This run uses the IHP SG13G2 PDK with a modified .lib file. The gates' delay, capacitance and power values were changed, so the results differ from those of the original IHP SG13G2. The other PDK files (.lef, .gds, wire RC) are unchanged.

===== config.mk =====
export PLATFORM = ihp-sg13g2
export DESIGN_NAME = svn_seg_capture
export DESIGN_NICKNAME = d
export VERILOG_FILES = /design/src/rtl/svn_pkg.sv /design/src/rtl/svn_pat_dec.sv /design/src/rtl/svn_seg_capture.sv
export SDC_FILE = /design/constraint.sdc
export NUM_CORES = 1
export LEC_CHECK = 0
export CORE_UTILIZATION = 50
export DETAILED_ROUTE_END_ITERATION = 10
export DONT_BUFFER_PORTS = 1
export LIB_FILES = /design/modified/sg13g2_stdcell_typ_1p20V_25C.lib
export PLACE_DENSITY = 0.8
export SYNTH_ARGS = -nofsm -noshare
export SYNTH_HDL_FRONTEND = slang
export SYNTH_SLANG_ARGS = --single-unit

===== constraint.sdc =====
create_clock -name clk -period 1.53 [get_ports clk]
set_clock_uncertainty 0.1 [all_clocks]
set_input_delay 0.2295 -clock clk [delete_from_list [all_inputs] [get_ports clk]]
set_output_delay 0.2295 -clock clk [all_outputs]
set_load 0.01 [all_outputs]

===== src/rtl/svn_pkg.sv =====
// Shared definitions for the 7-segment bus: segment patterns (active low, {CA..CG}),
// capture FSM encoding and the pattern-decoder result type.
package svn_pkg;

    localparam logic [6:0] SEG_0 = 7'b0000001;
    localparam logic [6:0] SEG_1 = 7'b1001111;
    localparam logic [6:0] SEG_2 = 7'b0010010;
    localparam logic [6:0] SEG_3 = 7'b0000110;
    localparam logic [6:0] SEG_4 = 7'b1001100;
    localparam logic [6:0] SEG_5 = 7'b0100100;
    localparam logic [6:0] SEG_6 = 7'b0100000;
    localparam logic [6:0] SEG_7 = 7'b0001111;
    localparam logic [6:0] SEG_8 = 7'b0000000;
    localparam logic [6:0] SEG_9 = 7'b0000100;
    localparam logic [6:0] SEG_A = 7'b1110010;
    localparam logic [6:0] SEG_B = 7'b1100110;
    localparam logic [6:0] SEG_C = 7'b1011100;
    localparam logic [6:0] SEG_D = 7'b0110100;
    localparam logic [6:0] SEG_E = 7'b1100000;
    localparam logic [6:0] SEG_F = 7'b1111111;

    localparam logic [1:0] ST_IDLE    = 2'd0;
    localparam logic [1:0] ST_SETTLE  = 2'd1;
    localparam logic [1:0] ST_CAPTURE = 2'd2;
    localparam logic [1:0] ST_HOLD    = 2'd3;

    typedef struct packed {
        logic       hit;
        logic [3:0] hex;
    } pat_dec_t;

endpackage


===== src/rtl/svn_pat_dec.sv =====
// Combinational segment-pattern decoder: exact match of the active-low segment
// vector against the hex glyph table; anything else reports no hit.
module svn_pat_dec
    import svn_pkg::*;
(
    input  logic [6:0] i_seg,
    output logic       o_hit,
    output logic [3:0] o_hex
);

    // Exact-match table lookup; unknown glyphs fall to the miss branch
    always_comb begin
        o_hit = 1'b1;
        o_hex = 4'h0;
        case (i_seg)
            SEG_0:   o_hex = 4'h0;
            SEG_1:   o_hex = 4'h1;
            SEG_2:   o_hex = 4'h2;
            SEG_3:   o_hex = 4'h3;
            SEG_4:   o_hex = 4'h4;
            SEG_5:   o_hex = 4'h5;
            SEG_6:   o_hex = 4'h6;
            SEG_7:   o_hex = 4'h7;
            SEG_8:   o_hex = 4'h8;
            SEG_9:   o_hex = 4'h9;
            SEG_A:   o_hex = 4'hA;
            SEG_B:   o_hex = 4'hB;
            SEG_C:   o_hex = 4'hC;
            SEG_D:   o_hex = 4'hD;
            SEG_E:   o_hex = 4'hE;
            SEG_F:   o_hex = 4'hF;
            default: begin
                o_hit = 1'b0;
                o_hex = 4'h0;
            end
        endcase
    end

endmodule


===== src/rtl/svn_seg_capture.sv =====
// Receive side of the multiplexed 7-segment bus: synchronises AN/CA..CG/DP, waits for
// the bus to settle on a single active anode, and captures that digit into a register bank.
module svn_seg_capture
    import svn_pkg::*;
#(
    parameter int N_DIGITS   = 8,
    parameter int SETTLE_CYC = 4
) (
    input  logic                    clk,
    input  logic                    rst_n,
    input  logic [N_DIGITS-1:0]     an_in,
    input  logic [6:0]              seg_in,
    input  logic                    dp_in,
    output logic [4*N_DIGITS-1:0]   digits_o,
    output logic [N_DIGITS-1:0]     dp_o,
    output logic [N_DIGITS-1:0]     valid_o,
    output logic                    frame_done_o,
    output logic                    err_o
);

    localparam int IDX_W = (N_DIGITS > 1) ? $clog2(N_DIGITS) : 1;
    localparam int CNT_W = $clog2(SETTLE_CYC + 1);

    logic [N_DIGITS-1:0]   r_an_s1, r_an_s2;
    logic [6:0]            r_seg_s1, r_seg_s2;
    logic                  r_dp_s1, r_dp_s2;
    logic [CNT_W-1:0]      r_cnt;
    logic [1:0]            r_state;
    logic [1:0]            w_state_nxt;
    logic [IDX_W-1:0]      r_cap_idx;
    logic [6:0]            r_cap_seg;
    logic                  r_cap_dp;
    logic [N_DIGITS-1:0]   r_seen;
    logic [4*N_DIGITS-1:0] r_digits;
    logic [N_DIGITS-1:0]   r_dp;
    logic [N_DIGITS-1:0]   r_valid;
    logic                  r_frame_done;
    logic                  r_err;

    logic                  w_changed;
    logic                  w_settled;
    logic                  w_any_low;
    logic                  w_multi_low;
    logic                  w_one_low;
    logic [IDX_W-1:0]      w_idx;
    logic [N_DIGITS-1:0]   w_cap_oh;
    pat_dec_t              w_dec;

    // Two-flop synchroniser; idles at the inactive (all-high) bus level
    always_ff @(posedge clk or negedge rst_n) begin
        if (!rst_n) begin
            r_an_s1  <= {N_DIGITS{1'b1}};
            r_an_s2  <= {N_DIGITS{1'b1}};
            r_seg_s1 <= 7'h7F;
            r_seg_s2 <= 7'h7F;
            r_dp_s1  <= 1'b1;
            r_dp_s2  <= 1'b1;
        end else begin
            r_an_s1  <= an_in;
            r_an_s2  <= r_an_s1;
            r_seg_s1 <= seg_in;
            r_seg_s2 <= r_seg_s1;
            r_dp_s1  <= dp_in;
            r_dp_s2  <= r_dp_s1;
        end
    end

    // A difference between the two stages means the synchronised copy changes next cycle
    assign w_changed = ({r_an_s1, r_seg_s1, r_dp_s1} != {r_an_s2, r_seg_s2, r_dp_s2});
    assign w_settled = (r_cnt >= CNT_W'(SETTLE_CYC - 1));
    assign w_one_low = w_any_low & ~w_multi_low;

    // Active-anode detection: first low bit gives the slot index, a second one flags contention
    always_comb begin
        w_any_low   = 1'b0;
        w_multi_low = 1'b0;
        w_idx       = {IDX_W{1'b0}};
        for (int k = 0; k < N_DIGITS; k++) begin
            w_multi_low = w_multi_low | (~r_an_s2[k] & w_any_low);
            if (!r_an_s2[k] && !w_any_low) begin
                w_idx = IDX_W'(k);
            end else begin
                w_idx = w_idx;
            end
            w_any_low = w_any_low | ~r_an_s2[k];
        end
    end

    // Settle counter: restarts on any bus change, saturates at SETTLE_CYC
    always_ff @(posedge clk or negedge rst_n) begin
        if (!rst_n) begin
            r_cnt <= {CNT_W{1'b0}};
        end else if (w_changed) begin
            r_cnt <= {CNT_W{1'b0}};
        end else if (r_cnt < CNT_W'(SETTLE_CYC)) begin
            r_cnt <= r_cnt + CNT_W'(1);
        end else begin
            r_cnt <= r_cnt;
        end
    end

    // Capture FSM next-state
    always_comb begin
        w_state_nxt = r_state;
        case (r_state)
            ST_IDLE: begin
                if (!w_changed && w_one_low) w_state_nxt = ST_SETTLE;
                else                         w_state_nxt = ST_IDLE;
            end
            ST_SETTLE: begin
                if (w_changed)      w_state_nxt = ST_IDLE;
                else if (w_settled) w_state_nxt = ST_CAPTURE;
                else                w_state_nxt = ST_SETTLE;
            end
            ST_CAPTURE: begin
                if (w_changed) w_state_nxt = ST_IDLE;
                else           w_state_nxt = ST_HOLD;
            end
            ST_HOLD: begin
                if (w_changed) w_state_nxt = ST_IDLE;
                else           w_state_nxt = ST_HOLD;
            end
            default: w_state_nxt = ST_IDLE;
        endcase
    end

    // FSM state, contention flag and snapshot of the settled bus taken on entry to CAPTURE
    always_ff @(posedge clk or negedge rst_n) begin
        if (!rst_n) begin
            r_state   <= ST_IDLE;
            r_err     <= 1'b0;
            r_cap_idx <= {IDX_W{1'b0}};
            r_cap_seg <= 7'h7F;
            r_cap_dp  <= 1'b1;
        end else begin
            r_state <= w_state_nxt;
            r_err   <= r_err | ((r_state == ST_IDLE) & ~w_changed & w_multi_low);
            if ((r_state == ST_SETTLE) && (w_state_nxt == ST_CAPTURE)) begin
                r_cap_idx <= w_idx;
                r_cap_seg <= r_seg_s2;
                r_cap_dp  <= r_dp_s2;
            end else begin
                r_cap_idx <= r_cap_idx;
                r_cap_seg <= r_cap_seg;
                r_cap_dp  <= r_cap_dp;
            end
        end
    end

    svn_pat_dec u_pat_dec (
        .i_seg (r_cap_seg),
        .o_hit (w_dec.hit),
        .o_hex (w_dec.hex)
    );

    // One-hot write strobe for the slot being captured this cycle
    always_comb begin
        w_cap_oh = {N_DIGITS{1'b0}};
        for (int k = 0; k < N_DIGITS; k++) begin
            w_cap_oh[k] = (r_state == ST_CAPTURE) && (r_cap_idx == IDX_W'(k));
        end
    end

    // Register bank; an unrecognised glyph keeps the old hex but drops valid
    always_ff @(posedge clk or negedge rst_n) begin
        if (!rst_n) begin
            r_digits <= {(4*N_DIGITS){1'b0}};
            r_dp     <= {N_DIGITS{1'b0}};
            r_valid  <= {N_DIGITS{1'b0}};
        end else begin
            for (int k = 0; k < N_DIGITS; k++) begin
                if (w_cap_oh[k]) begin
                    r_digits[4*k +: 4] <= w_dec.hit ? w_dec.hex : r_digits[4*k +: 4];
                    r_valid[k]         <= w_dec.hit;
                    r_dp[k]            <= ~r_cap_dp;
                end else begin
                    r_digits[4*k +: 4] <= r_digits[4*k +: 4];
                    r_valid[k]         <= r_valid[k];
                    r_dp[k]            <= r_dp[k];
                end
            end
        end
    end

    // Frame tracking: a capture landing in the clearing cycle starts the new frame
    always_ff @(posedge clk or negedge rst_n) begin
        if (!rst_n) begin
            r_seen       <= {N_DIGITS{1'b0}};
            r_frame_done <= 1'b0;
        end else if (r_seen == {N_DIGITS{1'b1}}) begin
            r_seen       <= w_cap_oh;
            r_frame_done <= 1'b1;
        end else begin
            r_seen       <= r_seen | w_cap_oh;
            r_frame_done <= 1'b0;
        end
    end

    assign digits_o     = r_digits;
    assign dp_o         = r_dp;
    assign valid_o      = r_valid;
    assign frame_done_o = r_frame_done;
    assign err_o        = r_err;

endmodule


===== ihp-sg13g2_excerpts/config.mk =====
# Excerpt of ihp-sg13g2/config.mk
# The design's config.mk overrides what is set with ?=.
export DONT_USE_CELLS += \
sg13g2_lgcp_1 \
sg13g2_sighold \
sg13g2_slgcp_1 \
sg13g2_dfrbp_2
export MIN_ROUTING_LAYER    ?= Metal2
export MAX_ROUTING_LAYER    ?= Metal5

===== ihp-sg13g2_excerpts/tech.lef =====
# Excerpt of ihp-sg13g2/lef/sg13g2_tech.lef
LAYER Metal2
  TYPE ROUTING ;
  DIRECTION VERTICAL ;
  PITCH 0.48 ;
  WIDTH 0.20 ;
END Metal2
LAYER Metal3
  TYPE ROUTING ;
  DIRECTION HORIZONTAL ;
  PITCH 0.42 ;
  WIDTH 0.20 ;
END Metal3
LAYER Metal4
  TYPE ROUTING ;
  DIRECTION VERTICAL ;
  PITCH 0.48 ;
  WIDTH 0.20 ;
END Metal4
LAYER Metal5
  TYPE ROUTING ;
  DIRECTION HORIZONTAL ;
  PITCH 0.42 ;
  WIDTH 0.20 ;
END Metal5
# Excerpt of ihp-sg13g2/lef/sg13g2_stdcell.lef
SITE CoreSite
  CLASS CORE ;
  SIZE 0.48 BY 3.78 ;
END CoreSite

===== ihp-sg13g2_excerpts/setRC.tcl =====
# Excerpt of ihp-sg13g2/setRC.tcl
# kohm/um and pF/um, for estimates until the routed wires are extracted.
set_layer_rc -layer Metal2 -resistance 2.53519E-03 -capacitance 1.69121E-04
set_layer_rc -layer Metal3 -resistance 1.54329E-03 -capacitance 1.82832E-04
set_layer_rc -layer Metal4 -resistance 6.31424E-04 -capacitance 1.66454E-04
set_layer_rc -layer Metal5 -resistance 6.84051E-04 -capacitance 8.57431E-05
set_wire_rc -signal -resistance 2.07259E-03 -capacitance 1.73072E-04
set_wire_rc -clock -resistance 2.48603E-03 -capacitance 1.44812E-04

===== ihp-sg13g2_excerpts/modified/cells.lib =====
/* modified .lib: these are not the original PDK's values */
/* An excerpt, not the whole library; the values are the modified ones that the flow read. Cells:
   for some kinds of gate, the type with the most total area after synthesis of run 1. Some cells of
   the worst setup path after layout of run 1 are included. Some of that path's arcs have their
   delay table, with only the index points near the path's slews and loads. Where several tables fit
   an arc's edges, the slowest sets its delay; tables that set no delay on this path are left out.
   The other tables are samples, cut to their first index points. Other cells, attributes and tables
   are omitted. */
/* /design/modified/sg13g2_stdcell_typ_1p20V_25C.lib (modified) */
library (sg13g2_stdcell_typ_1p20V_25C) {
  delay_model : table_lookup;
  capacitive_load_unit (1,pf);
  leakage_power_unit : "1pW";
  time_unit : "1ns";
  voltage_unit : "1V";
  nom_voltage : 1.2;
  power_lut_template (POWER_7x7ds1) {
    variable_1 : input_transition_time;
    variable_2 : total_output_net_capacitance;
  }
  lu_table_template (TIMING_DELAY_7x7ds1) {
    variable_1 : input_net_transition;
    variable_2 : total_output_net_capacitance;
  }
  power_lut_template (passive_POWER_7x1ds1) {
    variable_1 : input_transition_time;
  }
  cell (sg13g2_a21o_1) {
    area : 12.7008;
    cell_leakage_power : 56.9866;
    pin (X) {
      direction : "output";
      function : "((A1*A2)+B1)";
    }
    pin (A1) {
      direction : "input";
      capacitance : 0.0032611;
      rise_capacitance : 0.00325198;
      fall_capacitance : 0.00327023;
    }
    pin (A2) {
      direction : "input";
      capacitance : 0.00336881;
      rise_capacitance : 0.00342167;
      fall_capacitance : 0.00331594;
    }
    pin (B1) {
      direction : "input";
      capacitance : 0.00315796;
      rise_capacitance : 0.00323515;
      fall_capacitance : 0.00308077;
    }
  }
  cell (sg13g2_a221oi_1) {
    area : 14.5152;
    pin (Y) {
      direction : "output";
      function : "!((A1*A2)+(B1*B2)+C1)";
      timing () {
        related_pin : "B1";
        timing_sense : negative_unate;
        timing_type : combinational;
        when : "(A1 * !A2 * B2 * !C1)";
        cell_rise (TIMING_DELAY_7x7ds1) {
          index_1 ("0.0186, 0.0966, 0.174");
          index_2 ("0.039, 0.0648, 0.108");
          values ( \
            "0.334016, 0.508928, 0.801532", \
            "0.357359, 0.532746, 0.825594", \
            "0.37762, 0.553278, 0.846538" \
          );
        }
      }
    }
    pin (A1) {
      direction : "input";
      capacitance : 0.00355986;
      rise_capacitance : 0.0035295;
      fall_capacitance : 0.00359022;
    }
    pin (A2) {
      direction : "input";
      capacitance : 0.00360296;
      rise_capacitance : 0.00366091;
      fall_capacitance : 0.00354503;
    }
    pin (B1) {
      direction : "input";
      capacitance : 0.00350944;
      rise_capacitance : 0.00349945;
      fall_capacitance : 0.00351942;
    }
    pin (B2) {
      direction : "input";
      capacitance : 0.00362471;
      rise_capacitance : 0.0037023;
      fall_capacitance : 0.00354713;
    }
    pin (C1) {
      direction : "input";
      capacitance : 0.00342708;
      rise_capacitance : 0.00352004;
      fall_capacitance : 0.00333412;
    }
  }
  cell (sg13g2_and2_1) {
    area : 9.072;
    cell_leakage_power : 66.0528;
    pin (X) {
      direction : "output";
      function : "(A*B)";
      timing () {
        related_pin : "A";
        timing_sense : positive_unate;
        timing_type : combinational;
        cell_rise (TIMING_DELAY_7x7ds1) {
          index_1 ("0.0186, 0.0966, 0.174");
          index_2 ("0.001, 0.0234, 0.039");
          values ( \
            "0.0430934, 0.0878033, 0.11621", \
            "0.0640167, 0.109359, 0.137717", \
            "0.0777472, 0.123627, 0.152131" \
          );
        }
      }
    }
    pin (A) {
      direction : "input";
      capacitance : 0.00256799;
      rise_capacitance : 0.00256981;
      fall_capacitance : 0.00256615;
    }
    pin (B) {
      direction : "input";
      capacitance : 0.00256148;
      rise_capacitance : 0.00261539;
      fall_capacitance : 0.00250757;
    }
  }
  cell (sg13g2_buf_1) {
    area : 7.2576;
    pin (X) {
      direction : "output";
      function : "A";
      timing () {
        related_pin : "A";
        timing_sense : positive_unate;
        timing_type : combinational;
        cell_rise (TIMING_DELAY_7x7ds1) {
          index_1 ("0.0966, 0.174");
          index_2 ("0.001, 0.0234");
          values ( \
            "0.0589118, 0.105952", \
            "0.0736895, 0.121253" \
          );
        }
      }
    }
    pin (A) {
      direction : "input";
      capacitance : 0.00233129;
      rise_capacitance : 0.00236151;
      fall_capacitance : 0.00230107;
    }
  }
  cell (sg13g2_buf_4) {
    area : 14.5152;
    cell_leakage_power : 226.027;
    pin (X) {
      direction : "output";
      function : "A";
    }
    pin (A) {
      direction : "input";
      capacitance : 0.00381321;
      rise_capacitance : 0.00397498;
      fall_capacitance : 0.00365146;
    }
  }
  cell (sg13g2_dfrbpq_1) {
    area : 48.9888;
    cell_leakage_power : 234.837;
    pin (Q) {
      direction : "output";
      function : "IQ";
      timing () {
        related_pin : "CLK";
        timing_sense : non_unate;
        timing_type : rising_edge;
        cell_rise (TIMING_DELAY_7x7ds1) {
          index_1 ("0.0186, 0.0966");
          index_2 ("0.0234, 0.039");
          values ( \
            "0.177245, 0.211898", \
            "0.207762, 0.242507" \
          );
        }
      }
    }
    pin (CLK) {
      direction : "input";
      capacitance : 0.00357289;
      rise_capacitance : 0.00383046;
      fall_capacitance : 0.00327238;
      internal_power () {
        rise_power (passive_POWER_7x1ds1) {
          index_1 ("0.0186, 0.0966, 0.174");
          values ( \
            "0.0144713, 0.0139653, 0.0139998" \
          );
        }
      }
    }
    pin (D) {
      direction : "input";
      capacitance : 0.00183131;
      rise_capacitance : 0.00181829;
      fall_capacitance : 0.00184434;
    }
    pin (RESET_B) {
      direction : "input";
      capacitance : 0.00656179;
      rise_capacitance : 0.0065746;
      fall_capacitance : 0.00655111;
    }
    ff (IQ,IQN) {
      clear : "RESET_B'";
      clocked_on : "CLK";
      next_state : "D";
    }
  }
  cell (sg13g2_inv_1) {
    area : 5.4432;
    cell_leakage_power : 22.6812;
    pin (Y) {
      direction : "output";
      function : "!(A)";
      timing () {
        related_pin : "A";
        timing_sense : negative_unate;
        timing_type : combinational;
        cell_rise (TIMING_DELAY_7x7ds1) {
          index_1 ("0.0186, 0.0966, 0.174");
          index_2 ("0.001, 0.0234, 0.039");
          values ( \
            "0.0111049, 0.0458443, 0.069194", \
            "0.02151, 0.0687847, 0.0930647", \
            "0.026708, 0.0869562, 0.114068" \
          );
        }
      }
    }
    pin (A) {
      direction : "input";
      capacitance : 0.00278143;
      rise_capacitance : 0.00283162;
      fall_capacitance : 0.00273124;
    }
  }
  cell (sg13g2_mux2_1) {
    area : 18.144;
    cell_leakage_power : 145.34;
    pin (X) {
      direction : "output";
      function : "(!S*A0)+(S*A1)";
      timing () {
        related_pin : "A0";
        timing_sense : positive_unate;
        timing_type : combinational;
        cell_rise (TIMING_DELAY_7x7ds1) {
          index_1 ("0.0186, 0.0966, 0.174");
          index_2 ("0.001, 0.0234, 0.039");
          values ( \
            "0.0482127, 0.0913093, 0.118398", \
            "0.0698852, 0.113185, 0.140333", \
            "0.0846331, 0.128478, 0.155713" \
          );
        }
      }
      internal_power () {
        related_pin : "S";
        rise_power (POWER_7x7ds1) {
          index_1 ("0.0186, 0.0966, 0.174");
          index_2 ("0.001, 0.0234, 0.039");
          values ( \
            "0.0147951, 0.0154155, 0.0154603", \
            "0.0146463, 0.0152352, 0.0153304", \
            "0.0145954, 0.0150689, 0.0151693" \
          );
        }
      }
    }
    pin (A0) {
      direction : "input";
      capacitance : 0.00289177;
      rise_capacitance : 0.00293593;
      fall_capacitance : 0.0028476;
    }
    pin (A1) {
      direction : "input";
      capacitance : 0.00299999;
      rise_capacitance : 0.00304398;
      fall_capacitance : 0.00295601;
    }
    pin (S) {
      direction : "input";
      capacitance : 0.00525232;
      rise_capacitance : 0.00530045;
      fall_capacitance : 0.00520419;
    }
  }
  cell (sg13g2_nand2_1) {
    area : 7.2576;
    cell_leakage_power : 29.2484;
    pin (Y) {
      direction : "output";
      function : "!(A*B)";
      timing () {
        related_pin : "B";
        timing_sense : negative_unate;
        timing_type : combinational;
        cell_rise (TIMING_DELAY_7x7ds1) {
          index_1 ("0.0186, 0.0966, 0.174");
          index_2 ("0.001, 0.0234, 0.039");
          values ( \
            "0.0135043, 0.0460209, 0.0681034", \
            "0.0266407, 0.0680712, 0.0907866", \
            "0.0336283, 0.085731, 0.110901" \
          );
        }
      }
    }
    pin (A) {
      direction : "input";
      capacitance : 0.00291479;
      rise_capacitance : 0.00295692;
      fall_capacitance : 0.00287266;
    }
    pin (B) {
      direction : "input";
      capacitance : 0.0030079;
      rise_capacitance : 0.00312699;
      fall_capacitance : 0.0028888;
    }
  }
  cell (sg13g2_nor2_1) {
    area : 7.2576;
    cell_leakage_power : 47.2664;
    pin (Y) {
      direction : "output";
      function : "!(A+B)";
      timing () {
        related_pin : "B";
        timing_sense : negative_unate;
        timing_type : combinational;
        cell_fall (TIMING_DELAY_7x7ds1) {
          index_1 ("0.0186, 0.0966");
          index_2 ("0.001, 0.0234");
          values ( \
            "0.0197448, 0.0663665", \
            "0.0388768, 0.107803" \
          );
        }
      }
    }
    pin (A) {
      direction : "input";
      capacitance : 0.00322312;
      rise_capacitance : 0.00319291;
      fall_capacitance : 0.00325333;
    }
    pin (B) {
      direction : "input";
      capacitance : 0.0030942;
      rise_capacitance : 0.00317234;
      fall_capacitance : 0.00301606;
    }
  }
  cell (sg13g2_o21ai_1) {
    area : 9.072;
    cell_leakage_power : 65.8528;
    pin (Y) {
      direction : "output";
      function : "!((A1+A2)*B1)";
      timing () {
        related_pin : "B1";
        timing_sense : negative_unate;
        timing_type : combinational;
        when : "(!A1 * A2)";
        cell_fall (TIMING_DELAY_7x7ds1) {
          index_1 ("0.0186, 0.0966, 0.174");
          index_2 ("0.001, 0.0234");
          values ( \
            "0.0277846, 0.114133", \
            "0.0467, 0.150064", \
            "0.0567444, 0.180779" \
          );
        }
      }
      internal_power () {
        related_pin : "B1";
        rise_power (POWER_7x7ds1) {
          index_1 ("0.0186, 0.0966");
          index_2 ("0.001, 0.0234, 0.039");
          values ( \
            "0.00212315, 0.002767, 0.00275744", \
            "0.00193088, 0.00247109, 0.00251995" \
          );
        }
      }
    }
    pin (A1) {
      direction : "input";
      capacitance : 0.00367499;
      rise_capacitance : 0.00377596;
      fall_capacitance : 0.00357402;
    }
    pin (A2) {
      direction : "input";
      capacitance : 0.00364125;
      rise_capacitance : 0.00384502;
      fall_capacitance : 0.00343749;
    }
    pin (B1) {
      direction : "input";
      capacitance : 0.0034985;
      rise_capacitance : 0.00359659;
      fall_capacitance : 0.00340041;
    }
  }
  cell (sg13g2_or2_1) {
    area : 9.072;
    cell_leakage_power : 89.6181;
    pin (X) {
      direction : "output";
      function : "(A+B)";
      timing () {
        related_pin : "B";
        timing_sense : positive_unate;
        timing_type : combinational;
        cell_rise (TIMING_DELAY_7x7ds1) {
          index_1 ("0.174, 0.3294, 0.6408");
          index_2 ("0.001, 0.0234");
          values ( \
            "0.092702, 0.150464", \
            "0.118183, 0.178929", \
            "0.152942, 0.220391" \
          );
        }
      }
    }
    pin (A) {
      direction : "input";
      capacitance : 0.00293781;
      rise_capacitance : 0.00292657;
      fall_capacitance : 0.00294905;
    }
    pin (B) {
      direction : "input";
      capacitance : 0.00273357;
      rise_capacitance : 0.00279526;
      fall_capacitance : 0.00267187;
    }
  }
  cell (sg13g2_xor2_1) {
    area : 14.5152;
    cell_leakage_power : 70.2305;
    pin (X) {
      direction : "output";
      function : "(A^B)";
      timing () {
        related_pin : "A";
        timing_sense : non_unate;
        timing_type : combinational;
        cell_rise (TIMING_DELAY_7x7ds1) {
          index_1 ("0.0186, 0.0966");
          index_2 ("0.001, 0.0234");
          values ( \
            "0.0540281, 0.175414", \
            "0.0803524, 0.205866" \
          );
        }
      }
    }
    pin (A) {
      direction : "input";
      capacitance : 0.00517074;
      rise_capacitance : 0.00523229;
      fall_capacitance : 0.00510919;
    }
    pin (B) {
      direction : "input";
      capacitance : 0.00462205;
      rise_capacitance : 0.00469509;
      fall_capacitance : 0.00454901;
    }
  }
}

The following results are with the modified .lib, not the original.
[Word-level counts from Yosys, hierarchy flattened]
Index checks and enable logic that the tools add are counted.
Word-level totals
  ROM bits: 0
  output and inout port bits: 50
  memory bits (writable): 0
  bits in latches: 0
  word-level logic and storage cells: 168
  register bits: 106
  memories kept: 0
Cells by class
  order comparisons: 2
  add/subtract/negate cells: 1
  divide/modulo/power cells: 0
  bitwise operators: 36
  $mul: 0
  equal/unequal tests: 28
  shift-type cells: 0
  reduce and logical (&&, ||, !) cells: 45
  multiplexer cells: 18
Operator list (number)
  $pmux W4 S15: 1
  $eq A7 B7 Y1 const B: 7
  $mux W3: 8
  $eq A7 B6 Y1 const B: 3
  $logic_and A1 B1 Y1: 17
  $ne A16 B16 Y1: 1
  $reduce_and A2 Y1: 8
  $reduce_or A16 Y1: 1
  $eq A7 B3 Y1 const B: 2
  $logic_not A1 Y1: 14
  $or A1 B1 Y1: 14
  $eq A3 B3 Y1 const B: 4
  $not A1 Y1: 11
  $and A1 B1 Y1: 10
  $eq A8 B8 Y1 const B: 1
  $mux W8: 1
  $or A8 B8 Y8: 1
  $eq A7 B1 Y1 const B: 1
  $eq A7 B4 Y1 const B: 1
  $eq A7 B5 Y1 const B: 1
  $logic_not A7 Y1: 1
  $eq A2 B2 Y1 const B: 3
  $eq A3 B2 Y1 const B: 2
  $mux W2: 3
  other kinds (11): 14

[Longest topological paths before layout]
Gate-level depths: netlist of run 1.
  depth after elaboration: 16
  gate-level depth with buffers: 7

[By module]
From an unflattened synthesis of run 1, not the netlist that was laid out.
Second synthesis, totals
  cells, all modules: 375
  area total of the unflattened synthesis: 8299.0 um2
Modules (own cells, without submodules)
  svn_seg_capture: cells an instance 312, area an instance 7658.5 um2, instances 1
  svn_pat_dec: cells an instance 63, area an instance 640.5 um2, instances 1

[Least setup slack after synthesis of run 1]
OpenSTA, ideal clock, no wires.
  path type: register -> register
  from: reg r_cap_seg[5]
  to: reg r_digits[11] (netlist: digits_o[11])
  data required time: 1337 ps
  data arrival time: 1044 ps
  path slack: 293 ps
  period minus slack after synthesis: 1237 ps
  stages on the path, launching flop included: 8
  cells stage by stage: dfrbpq_1 > buf_16 > xnor2_1 > and4_1 > nor4_2 > o21ai_1 > nor2b_2 > mux2_1
Between the ends
  longest elaborated chain between the ends: 4
RTL lines
  from (decl): RTL line svn_seg_capture.sv:31  | logic [6:0] r_cap_seg;
  from (signal assigned): RTL line svn_seg_capture.sv:140  | r_cap_seg <= r_seg_s2;
  from (signal assigned): RTL line svn_seg_capture.sv:144  | r_cap_seg <= r_cap_seg;
  $eq A7 B1 Y1 (tied with other cells): RTL line svn_pat_dec.sv:15  | case (i_seg)
  $reduce_or A16 Y1 (no source line)
  $mux W1: RTL line svn_pat_dec.sv:15
  $reduce_and A2 Y1 (no source line)
  to (signal assigned): RTL line svn_seg_capture.sv:167  | r_digits <= {(4*N_DIGITS){1'b0}};
  to (signal, indexed assignment): RTL line svn_seg_capture.sv:173  | r_digits[4*k +: 4] <= w_dec.hit ? w_dec.hex : r_digits[4*k +: 4];
  to (signal, indexed assignment): RTL line svn_seg_capture.sv:177  | r_digits[4*k +: 4] <= r_digits[4*k +: 4];
  to (decl): RTL line svn_seg_capture.sv:34  | logic [4*N_DIGITS-1:0] r_digits;
Several ways; a longest one is shown, not always the timed one.
A chain may end at the register's enable or synchronous reset.

[Final worst setup path of run 1]
  from: reg r_cap_seg[5]
  to: reg r_digits[6] (netlist: digits_o[6])
The elaborated chain is that of the path after synthesis.

[Use of the excerpt's cells after synthesis of run 1]
Instances and area
  dfrbpq_1: number 106, area of all instances 5192.8 um2
  mux2_1: number 33, area of all instances 598.8 um2
  o21ai_1: number 36, area of all instances 326.6 um2
  xor2_1: number 17, area of all instances 246.8 um2
  inv_1: number 38, area of all instances 206.8 um2
  nand2_1: number 25, area of all instances 181.4 um2
  nor2_1: number 21, area of all instances 152.4 um2
  a21o_1: number 11, area of all instances 139.7 um2
  a221oi_1: number 4, area of all instances 58.1 um2
  buf_4: number 4, area of all instances 58.1 um2
  and2_1: number 6, area of all instances 54.4 um2
  or2_1: number 6, area of all instances 54.4 um2
  buf_1: number 5, area of all instances 36.3 um2
  types not in the excerpt (16): number 70, area of all instances 778.1 um2
  all cells: number 382, area of all instances 8084.7 um2

[Slew, load and delay along the final worst setup path of run 1]
Loads are pin plus wire capacitance. Wire resistance can move a delay away from a plain table lookup.
Launch
  path type: register -> register
  clock arrival at the launching flip-flop: 0.2288 ns
Arcs
  dfrbpq_1: timing arc CLK -> Q, edge in and out rise -> rise, wire delay to the input 0.0000 ns, slew at the input 0.0261 ns, fanout 7, output load 0.0356 pF, arc delay 0.2069 ns
  buf_1: timing arc A -> X, edge in and out rise -> rise, wire delay to the input 0.0003 ns, slew at the input 0.1198 ns, fanout 4, output load 0.0203 pF, arc delay 0.1039 ns
  nor2_1: timing arc B -> Y, edge in and out rise -> fall, wire delay to the input 0.0002 ns, slew at the input 0.0646 ns, fanout 2, output load 0.0096 pF, arc delay 0.0538 ns
  nand2_1: timing arc B -> Y, edge in and out fall -> rise, wire delay to the input 0.0001 ns, slew at the input 0.0431 ns, fanout 1, output load 0.0054 pF, arc delay 0.0245 ns
  o21ai_1: timing arc B1 -> Y, edge in and out rise -> fall, wire delay to the input 0.0000 ns, slew at the input 0.0197 ns, fanout 1, output load 0.0066 pF, arc delay 0.0498 ns
  a221oi_1: timing arc B1 -> Y, edge in and out fall -> rise, wire delay to the input 0.0001 ns, slew at the input 0.0540 ns, fanout 8, output load 0.0530 pF, arc delay 0.4389 ns
  or2_1: timing arc B -> X, edge in and out rise -> rise, wire delay to the input 0.0010 ns, slew at the input 0.5411 ns, fanout 1, output load 0.0042 pF, arc delay 0.1512 ns
  o21ai_1: timing arc B1 -> Y, edge in and out rise -> fall, wire delay to the input 0.0000 ns, slew at the input 0.0386 ns, fanout 1, output load 0.0026 pF, arc delay 0.0390 ns
End of the path
  data arrival time: 1.2986 ns
  data required time: 1.5655 ns
  path slack: 0.2668 ns

The following results are with the modified .lib, not the original.
==> results.txt, run 1 <==
Nets: 438
IO Port Bufs: 0
Initial Utilization: 51.1%
Synth Cell Area: 8080 um^2
Worst EP required: 1.57 ns
Slowest CP cell: a221oi_1
# fillers: 772
Share of cells above drive strength 1: 6.60%
CTS Root Buffer Type: buf_4
Area share of the largest cell type after synthesis: 64.2%
Most frequent cell after synthesis: dfrbpq_1
Total GRT Usage: 6.42%
Outcome: finished, violations left
Slew @ Worst Pin: 0.541 ns
Critical Path Most Common Cell: o21ai_1
Synth top area cells: dfrbpq_1 (64%), mux2_1 (7.4%), o21ai_1 (4.0%), xor2_1 (3.1%), inv_1 (2.6%)
Max Freq: 792 MHz
Vias per cell: 6.73
CP startpoint kind: flop
Worst vdd ir: 10100 uV
Largest net degree at the start of global routing: 107
Worst Path Max Fanout: 8
Antenna Nets Post-Route: 0
Leakage power: 249 nW
First-pass GRT wire length: 19.3 mm
Max-fanout violation count: 1
DIE AREA: 26300 um^2
Diode count: 0
I/O pins: 68
Hold Path Class: primary input to async pin
CP Cell Sequence: buf_1, nor2_1, nand2_1, o21ai_1, a221oi_1, or2_1, o21ai_1
Hold Vio Cnt, Final: 30
Max_cap viols: 0
DRC viols: 0
DR iter-0 viols: 235
Synth area leader: dfrbpq_1
WL/cell: 28.8 um
Core footprint: 15800 um^2
PwrDens: 803 nW/um^2
Buf/Inv on CP: 1
Post-detailed-routing wire length: 12.2 mm
RSZ-0062 raised after global routing: no
Syn. warnings: 1
Top delay family on crit path: compound AO/OA/AOI/OAI gates
Failing checks: negative hold slack, max-fanout violations
Seq cells post-synth: 106
Crit Path Class: flop to flop
Max stage delay on crit path: 0.44 ns
Worst slew margin: 78.4%
Slew Viols, Final: 0
First-pass iteration count of the detailed router: 4
Crit share post-route: 82.6%
Clock Path Buffers: 2
GPL Wtd Cong: 0.487
Crit path capture type: flop
Placed cells: 382
Final std cells w/o fill: 424
Setup TNS: 0 ns
Distinct cells, synth: 29
Antenna violations before repair: 0
Net count after synthesis: 400
# rows: 33
H-tree depth: 4
Die Ht: 162 um
Post-Syn Area per Cell: 21.2 um^2
# Taps: 0
CTS tree: done
Top FF cell, synth: dfrbpq_1
Vias in the first global route: 2877
Fin Hold WS: -0.00757 ns
Hpwl dp: 8.73 mm
WP data arrival: 1.30 ns
Overflow after GRT: 0
Final setup vio count: 0
Clk sink count: 106
CTS buffer count: 17
Seq/Total Area, Yosys: 64.2%
Via count: 2854
Flop2flop setup slack: 0.27 ns
Area grow syn2layout: 8.42%
Die span in x: 162 um
Mapped Cells: 382
Reg clk slew, reported paths: 0.03 ns
Top cells by instance count after synthesis: dfrbpq_1 (106), inv_1 (38), o21ai_1 (36)
Skew-Pair Late Insertion Delay: 0.23 ns
Min Tclk post-route: 1.26 ns
-- final timing paths --
path | startpoint | endpoint | cells past startpoint
setup / recovery | r_cap_seg[5]$_DFFE_PN1P_ | digits_o[6]$_DFFE_PN0P_ | 7
hold / removal | rst_n | r_an_s1[2]$_DFF_PN1_ | 0
setup reg to reg | r_cap_seg[5]$_DFFE_PN1P_ | digits_o[6]$_DFFE_PN0P_ | 7
hold reg to reg | r_an_s1[0]$_DFF_PN1_ | r_an_s2[0]$_DFF_PN1_ | 0
max in group asynchronous | rst_n | digits_o[27]$_DFFE_PN0P_ | 0
min in group clk | r_an_s1[0]$_DFF_PN1_ | r_an_s2[0]$_DFF_PN1_ | 0
-- kinds of logic after synthesis --
family | synth area share, %
flops | 64.2
compound gates | 8.21
xor+xnor | 3.41
simple gates | 12.2
mux | 7.41
buf+inv | 4.58
-- layout make-up --
cell class / count / area, um^2 / area share [%]
flip-flops and latches: 106 / 5190 / 59.2
multi-input cells: 227 / 2520 / 28.8
clock buffers: 23 / 479 / 5.46
repair buffers: 30 / 365 / 4.16
inverters: 38 / 207 / 2.36
-- what timing repair did --
action / CTS / global route
setup buffers: 0 / 3
hold buffers: 16 / 0
setup endpoints to repair: 0 / 2
resized for setup: 0 / 0
hold endpoints to repair: 16 / 0
-- registers in the layout (all words and copies together), names as in the netlist, 7 cells and up --
register / flops
r_seg_s1: 7
valid_o: 8
r_seen: 8
r_an_s2: 8
r_an_s1: 8
dp_o: 8
r_seg_s2: 7
digits_o: 32
r_cap_seg: 7
-- stage by stage --
step	utilization, %	hold slack [ns]	setup WS, ns	cell area, um^2	total power, W
after floorplan	-	0.0587	0.293	8080	0.00503
after global placement	50.6	0.0623	0.159	8000	0.00503
after detailed placement	50.6	0.0625	0.0903	8000	0.00503
after CTS	55.3	0.0483	0.0837	8740	0.00706
after global routing	55.5	0.0156	0.146	8770	0.00716
final	55.5	-0.00757	0.267	8770	0.00703
-- layout by cell type, fill, tap and decap left out, types with 9 or more instances in the layout --
cell	instances
a21o_1	11
buf_1	13
buf_8	16
dfrbpq_1	106
dlygate4sd3_1	16
inv_1	38
mux2_1	33
nand2_1	25
nand2b_1	11
nor2_1	21
nor2b_1	9
nor3_1	9
o21ai_1	36
xor2_1	17
-- per-layer routing --
metal / wire length, um / vias up / share of wire, % / global-route usage [%]
Metal5: 0 / - / 0 / 0
Metal4: 522 / 0 / 4.3 / 0.155
Metal3: 5420 / 96 / 44 / 9.99
Metal1: - / 1452 / - / -
Metal2: 6280 / 1306 / 51 / 16.3
-- power by group --
group | switching, W | internal [W]
combinational | 0.0000217 | 0.0000565
sequential | 0.0000205 | 0.00493
clock | 0.000734 | 0.00127
Note: power is estimated with default switching activity, not from simulation.
==> run 2: changes to the inputs <==
--- a/config.mk
+++ b/config.mk
@@ -9,7 +9,7 @@
 export DETAILED_ROUTE_END_ITERATION = 10
 export DONT_BUFFER_PORTS = 1
 export LIB_FILES = /design/modified/sg13g2_stdcell_typ_1p20V_25C.lib
-export PLACE_DENSITY = 0.8
+export PLACE_DENSITY = 0.82
 export SYNTH_ARGS = -nofsm -noshare
 export SYNTH_HDL_FRONTEND = slang
 export SYNTH_SLANG_ARGS = --single-unit
==> constraint.sdc (replaced) <==
create_clock -name clk -period 1.1 [get_ports clk]
set_clock_uncertainty 0.1 [all_clocks]
set_input_delay 0.165 -clock clk [delete_from_list [all_inputs] [get_ports clk]]
set_output_delay 0.165 -clock clk [all_outputs]
set_load 0.01 [all_outputs]
The following results are with the modified .lib, not the original.
==> results.txt, run 2 (synthesis gave the netlist of run 1 again) <==
Reg clk slew, reported paths: 0.03 ns (about the same)
Max_cap viols: 0 (unchanged)
DIE AREA: 26300 um^2 (unchanged)
Metal3 wire len: 5.69 mm (+5.0%)
Clk sink count: 106 (unchanged)
Clock power frac: 28.2% (-0.3 points)
Hpwl dp: 8.84 mm (+1.4%)
CTS tree: done
Outcome: finished, violations left
Setup TNS: 0 ns (unchanged)
Share of cells above drive strength 1: 12.3% (+5.7 points)
GPL Wtd Cong: 0.481 (-1.4%)
Crit path capture type: flop
Largest net degree at the start of global routing: 70 (-35%)
Wl on Metal2: 7.06 mm (+13%)
Placed cells: 404 (+5.8%)
First-pass iteration count of the detailed router: 4 (unchanged)
Clock Path Buffers: 2 (unchanged)
Skew-Pair Late Insertion Delay: 0.24 ns (about the same)
Via count: 2976 (+4.3%)
Min Tclk post-route: 1.09 ns (-0.171 ns)
Hold Path Class: primary input to async pin
Crit path setup slack, layout: 0.00780 ns (-0.259 ns)
Core footprint: 15800 um^2 (unchanged)
Die span in x: 162 um (unchanged)
Slew Viols, Final: 0 (unchanged)
Internal: 0.00875 W (+40%)
I/O pins: 68 (unchanged)
Combinational share of power: 2.3% (+1.2 points)
Worst vdd ir: 14000 uV (+39%)
CTS Root Buffer Type: buf_4
# fillers: 740 (-4.1%)
Most frequent cells in the layout: dfrbpq_1 (99), buf_1 (45), inv_1 (38)
Max-fanout violation count: 4 (+3)
# rows: 33 (unchanged)
First-pass GRT wire length: 19.7 mm (+2.0%)
DR iter-0 viols: 176 (-25%)
P_sw: 0.00116 W (+49%)
Place WS: -0.0908 ns (-0.181 ns)
Area grow syn2layout: 16.0%
Antenna Nets Post-Route: 0 (unchanged)
Vias in the first global route: 2987 (+3.8%)
CP Cell Sequence: xnor2_1, and4_1, nor4_2, o21ai_1, buf_2, nor2b_2, mux2_1
Final setup vio count: 0 (unchanged)
Overflow after GRT: 0 (unchanged)
Worst Path Max Fanout: 7 (-1)
Worst EP required: 1.15 ns (-0.42 ns)
Diode count: 0 (unchanged)
Fin Hold WS: -0.00518 ns (+0.00239 ns)
Max stage delay on crit path: 0.17 ns (-0.27 ns)
H-tree depth: 4 (unchanged)
CTS buffer count: 17 (unchanged)
Final std cells w/o fill: 473 (+12%)
Total GRT Usage: 6.53% (+0.11 points)
Crit Path Class: flop to flop
Max Freq: 916 MHz (+16%)
Slew @ Worst Pin: 0.316 ns (-0.225 ns)
Failing checks: negative hold slack, max-fanout violations
Sw frac: 11.7% (+0.65 points)
RSZ-0062 raised after global routing: yes
IO Port Bufs: 0 (unchanged)
Leakage power: 235 nW (-5.6%)
Die Ht: 162 um (unchanged)
Hold Vio Cnt, Final: 6 (-80%)
# Taps: 0 (unchanged)
Max reg flops: 32 (unchanged)
Sequential share of power: 69.5% (-0.9 points)
Vias per cell: 6.29 (-6.5%)
WL Metal4: 346 um (-34%)
Initial Utilization: 51.1% (unchanged)
Most common cell after layout, fill and taps aside: dfrbpq_1
WL/cell: 27.7 um (-3.9%)
Crit share post-route: 99.3% (+17 points)
Post-detailed-routing wire length: 13.1 mm (+7.2%)
Slowest CP cell: dfrbpq_2
WP data arrival: 1.14 ns (-0.16 ns)
Nets: 487 (+11%)
CP startpoint kind: flop
Antenna violations before repair: 0 (unchanged)
PwrDens: 1060 nW/um^2 (+32%)
Worst slew margin: 87.4% (+9.0 points)
DRC viols: 0 (unchanged)
==> run 2: changes by cell type in the layout (fill, tap and decap cells not counted), moves of 3 or more <==
cell / before / now
nand2b_1: 11 / 8
dfrbpq_1: 106 / 99
buf_1: 13 / 45
nor4_1: 7 / 2
dlygate4sd3_1: 16 / 23
nand2b_2: 0 / 3
nor4_2: 2 / 7
buf_2: 1 / 7
dfrbpq_2: 0 / 7
==> run 2: final timing paths <==
kind	from	end	slack, ns	cells past startpoint
min in group clk	r_seg_s1[1]$_DFF_PN1_	r_seg_s2[1]$_DFF_PN1_	0.07	0
min reg2reg	r_seg_s1[1]$_DFF_PN1_	r_seg_s2[1]$_DFF_PN1_	0.07	0
min	rst_n	r_seen[5]$_DFF_PN0_	-0.005	1
max in group asynchronous	rst_n	valid_o[0]$_DFFE_PN0P_	0.40	2
max	r_cap_seg[5]$_DFFE_PN1P_	digits_o[11]$_DFFE_PN0P_	0.008	7
max reg2reg	r_cap_seg[5]$_DFFE_PN1P_	digits_o[11]$_DFFE_PN0P_	0.008	7
==> run 2: worst max-delay path, delay by kind of cell (launching register included) <==
| family | cells | cell delay [ns] |
|---|---|---|
| mux | 1 | 0.11 |
| simple gates | 3 | 0.32 |
| compound gates | 1 | 0.04 |
| buf+inv | 1 | 0.09 |
| flops | 1 | 0.17 |
| xor+xnor | 1 | 0.16 |
==> run 2: final cells by class <==
type                       count  area [um^2]  area share, %
multi-input combinational    227         2620           27.9
inverter                      38          207           2.21
clock buffer                  23          479           5.11
timing repair buffer          79          873           9.30
sequential                   106         5210           55.5
==> run 2: power by group through the flow <==
stage / Sequential, W / Combinational (W) / Clock [W]
detailed placement: 0.00694 / 0.0000780 / 0
CTS: 0.00688 / 0.000160 / 0.00283
global placement: 0.00693 / 0.0000743 / 0
finish: 0.00689 / 0.000223 / 0.00279
floorplan: 0.00694 / 0.0000543 / 0
global route: 0.00688 / 0.000242 / 0.00297
==> run 2: what timing repair did <==
item                                    in CTS  in global routing
setup buffers                                2                 14
hold endpoints to repair                    40                  9
pin swaps                                    0                  8
resized for setup                            6                 16
endpoints found under the setup margin      36                 36
hold buffers                                20                  4
==> run 2: layer usage <==
metal	vias to the layer above	track usage (%)	part of all wire [%]
Metal3	73	10.2	43
Metal5	-	0	0
Metal2	1349	16.6	54
Metal1	1554	-	-
Metal4	0	0	2.6
==> run 2: metrics by stage <==
stage          utilization (%)  hold slack, ns  area (um^2)  total power (W)
4_1_cts                   57.2         0.00306         9050          0.00987
3_3_place_gp              51.8          0.0624         8190          0.00701
3_5_place_dp              51.8          0.0621         8190          0.00701
2_1_floorplan                -          0.0587         8090          0.00699
6_report                  59.3        -0.00518         9380          0.00990
5_1_grt                   59.3         0.00370         9380           0.0101
==> run 3: changes to the inputs <==
--- a/config.mk
+++ b/config.mk
@@ -5,9 +5,11 @@
 export SDC_FILE = /design/constraint.sdc
 export NUM_CORES = 1
 export LEC_CHECK = 0
+export ABC_AREA = 1
 export CORE_UTILIZATION = 50
 export DETAILED_ROUTE_END_ITERATION = 10
 export DONT_BUFFER_PORTS = 1
+export GPL_ROUTABILITY_DRIVEN = 0
 export LIB_FILES = /design/modified/sg13g2_stdcell_typ_1p20V_25C.lib
 export PLACE_DENSITY = 0.82
 export SYNTH_ARGS = -nofsm -noshare
The following results are with the modified .lib, not the original.
==> results.txt, run 3 <==
Nets: 644 (+32%)
First-pass GRT wire length: 22.5 mm (+14%)
Share of cells above drive strength 1: 11.3% (-0.99 points)
Crit share post-route: 88.5% (-11 points)
Crit path capture type: flop
DIE AREA: 28600 um^2 (+8.8%)
Post-Syn Area per Cell: 15.3 um^2 (-28%)
Antenna Nets Post-Route: 0 (unchanged)
Die span in x: 169 um (+4.3%)
Outcome: finished, violations left
Vias in the first global route: 3587 (+20%)
# fillers: 908 (+23%)
I/O pins: 68 (unchanged)
Max reg flops: 32 (unchanged)
Worst slew margin: 91.2% (+3.8 points)
# rows: 35 (+6.1%)
Setup TNS: 0 ns (unchanged)
Syn. warnings: 1 (unchanged)
Failing checks: max-fanout violations
Area grow syn2layout: 8.98%
Hold Path Class: flop to flop
Slew Viols, Final: 0 (unchanged)
Worst vdd ir: 21600 uV (+54%)
Most common cell after layout, fill and taps aside: nand2_1
CP startpoint kind: flop
RSZ-0062 raised after global routing: no
Crit Path Class: flop to flop
WP data arrival: 1.02 ns (-0.12 ns)
PwrDens: 1010 nW/um^2 (-3.9%)
Total GRT Usage: 6.81% (+0.28 points)
Net count after synthesis: 606 (+52%)
Clk sink count: 106 (unchanged)
DRC viols: 0 (unchanged)
Seq/Total Area, Yosys: 57.7% (-6.5 points)
Most frequent cell after synthesis: nand2_1
Hold Vio Cnt, Final: 0 (-6)
Max Freq: 1030 MHz (+12%)
Most frequent cells in the layout: nand2_1 (201), dfrbpq_1 (106), inv_1 (105)
Distinct cells, synth: 18 (-38%)
Max-fanout violation count: 4 (unchanged)
Largest net degree at the start of global routing: 107 (+53%)
Via count: 3630 (+22%)
Placed cells: 586 (+45%)
Max_cap viols: 0 (unchanged)
WL/cell: 22.6 um (-18%)
Worst EP required: 1.14 ns (about the same)
DR iter-0 viols: 202 (+15%)
Vias per cell: 5.76 (-8.4%)
Final setup vio count: 0 (unchanged)
Antenna violations before repair: 0 (unchanged)
Reg clk slew, reported paths: 0.03 ns (about the same)
Worst Path Max Fanout: 8 (+1)
Overflow after GRT: 0 (unchanged)
CTS tree: done
CTS buffer count: 17 (unchanged)
Post-detailed-routing wire length: 14.2 mm (+8.6%)
Skew-Pair Late Insertion Delay: 0.23 ns (about the same)
PnR Total Power: 0.00995 W (+0.45%)
IO Port Bufs: 0 (unchanged)
First-pass iteration count of the detailed router: 4 (unchanged)
Top FF cell, synth: dfrbpq_1
Hpwl dp: 10.3 mm (+16%)
Seq cells post-synth: 106 (unchanged)
Final std cells w/o fill: 630 (+33%)
# Taps: 0 (unchanged)
Synth top area cells: dfrbpq_1 (58%), nand2_1 (16%), nand3_1 (6.6%), inv_1 (6.4%), nand2_2 (4.2%)
Synth Cell Area: 9000 um^2 (+11%)
CTS Root Buffer Type: buf_4
Core footprint: 17700 um^2 (+12%)
Slew @ Worst Pin: 0.221 ns (-0.0952 ns)
Synth area leader: dfrbpq_1
Min Tclk post-route: 0.973 ns (-0.119 ns)
Initial Utilization: 51.0% (-0.19 points)
Clock Path Buffers: 2 (unchanged)
Leakage power: 269 nW (+15%)
H-tree depth: 4 (unchanged)
Die Ht: 169 um (+4.3%)
Post-CTS setup buffer count: 0 (-2)
Top cells by instance count after synthesis: nand2_1 (201), dfrbpq_1 (106), inv_1 (105)
Diode count: 0 (unchanged)
Mapped Cells: 588 (+54%)
Area share of the largest cell type after synthesis: 57.7% (-6.5 points)
## run 3: cell types whose count changed in the layout (fill, tap and decap cells not counted), moves of 19 or more
cell	change
nor2_1	-19
buf_1	-35
nand2_2	+35
nand2_1	+176
mux2_1	-33
nand3_1	+60
o21ai_1	-24
inv_1	+67
## run 3: what timing repair did
action / CTS / global route
hold buffers: 16 / 5
endpoints found under the setup margin: 0 / 0
endpoints found under the hold margin: 56 / 39
gates resized for setup: 0 / 0
## run 3: area by class of cell
cell class	count	area [um^2]	area share [%]
Timing Repair Buffer	31	503	5.13
Sequential cell	106	5190	53.0
Clock buffer	23	479	4.89
Inverter	115	655	6.68
Multi-Input combinational cell	355	2970	30.3
## run 3: final timing paths
kind / end / start / slack, ns / cells past startpoint
max: digits_o[9]$_DFFE_PN0P_ / r_cap_seg[6]$_DFFE_PN1P_ / 0.13 / 14
min: r_seg_s2[6]$_DFF_PN1_ / r_seg_s1[6]$_DFF_PN1_ / 0.07 / 0
max reg2reg: digits_o[9]$_DFFE_PN0P_ / r_cap_seg[6]$_DFFE_PN1P_ / 0.13 / 14
min reg2reg: r_seg_s2[6]$_DFF_PN1_ / r_seg_s1[6]$_DFF_PN1_ / 0.07 / 0
max in group asynchronous: r_cnt[1]$_DFFE_PN0P_ / rst_n / 0.24 / 3
min in group asynchronous: digits_o[1]$_DFFE_PN0P_ / rst_n / 0.35 / 2
## run 3: power breakdown
group / internal, W / switching [W] / total [W]
clock: 0.00176 / 0.00105 / 0.00281
combinational: 0.000137 / 0.000111 / 0.000248
sequential: 0.00686 / 0.0000254 / 0.00689
## run 3: through the flow
stage                     cell area, um^2  setup slack (ns)  hold slack [ns]  utilization [%]
after floorplan                      9000             0.321           0.0601                -
after global placement               8890             0.205           0.0643             50.4
after detailed placement             8890             0.148           0.0658             50.4
after CTS                            9630             0.139          -0.0558             54.6
after global routing                 9800            0.0749           0.0783             55.5
final                                9800             0.127           0.0703             55.5
## run 3: per-layer routing
| layer | vias to the layer above | wire length [um] | GRT usage [%] |
|---|---|---|---|
| Metal5 | - | 9 | 0 |
| Metal4 | 4 | 424 | 0.224 |
| Metal3 | 83 | 6060 | 10.1 |
| Metal2 | 1605 | 7730 | 17.9 |
| Metal1 | 1938 | - | - |
## run 3: logic make-up (layout without fill, tap and decap cells)
family / after synthesis / after routing / synth area share, %
AO/OA/AOI/OAI: 20 / 20 / 2.34
XOR/XNOR: 1 / 1 / 0.161
AND/OR/NAND/NOR: 334 / 334 / 30.6
buffers and inverters: 127 / 169 / 9.22
flip-flops: 106 / 106 / 57.7
## run 3: worst max-delay path: stages, from the launching register on
cell and delay, ns:
dfrbpq_1 0.22, nand3_1 0.09, inv_2 0.03, nand2_1 0.03, nand2_1 0.02, inv_1 0.01, nand2_1 0.01, inv_1 0.02
nand2_1 0.01, inv_1 0.02, nand2_2 0.04, buf_1 0.12, buf_1 0.10, nand3_1 0.04, nand2_1 0.02
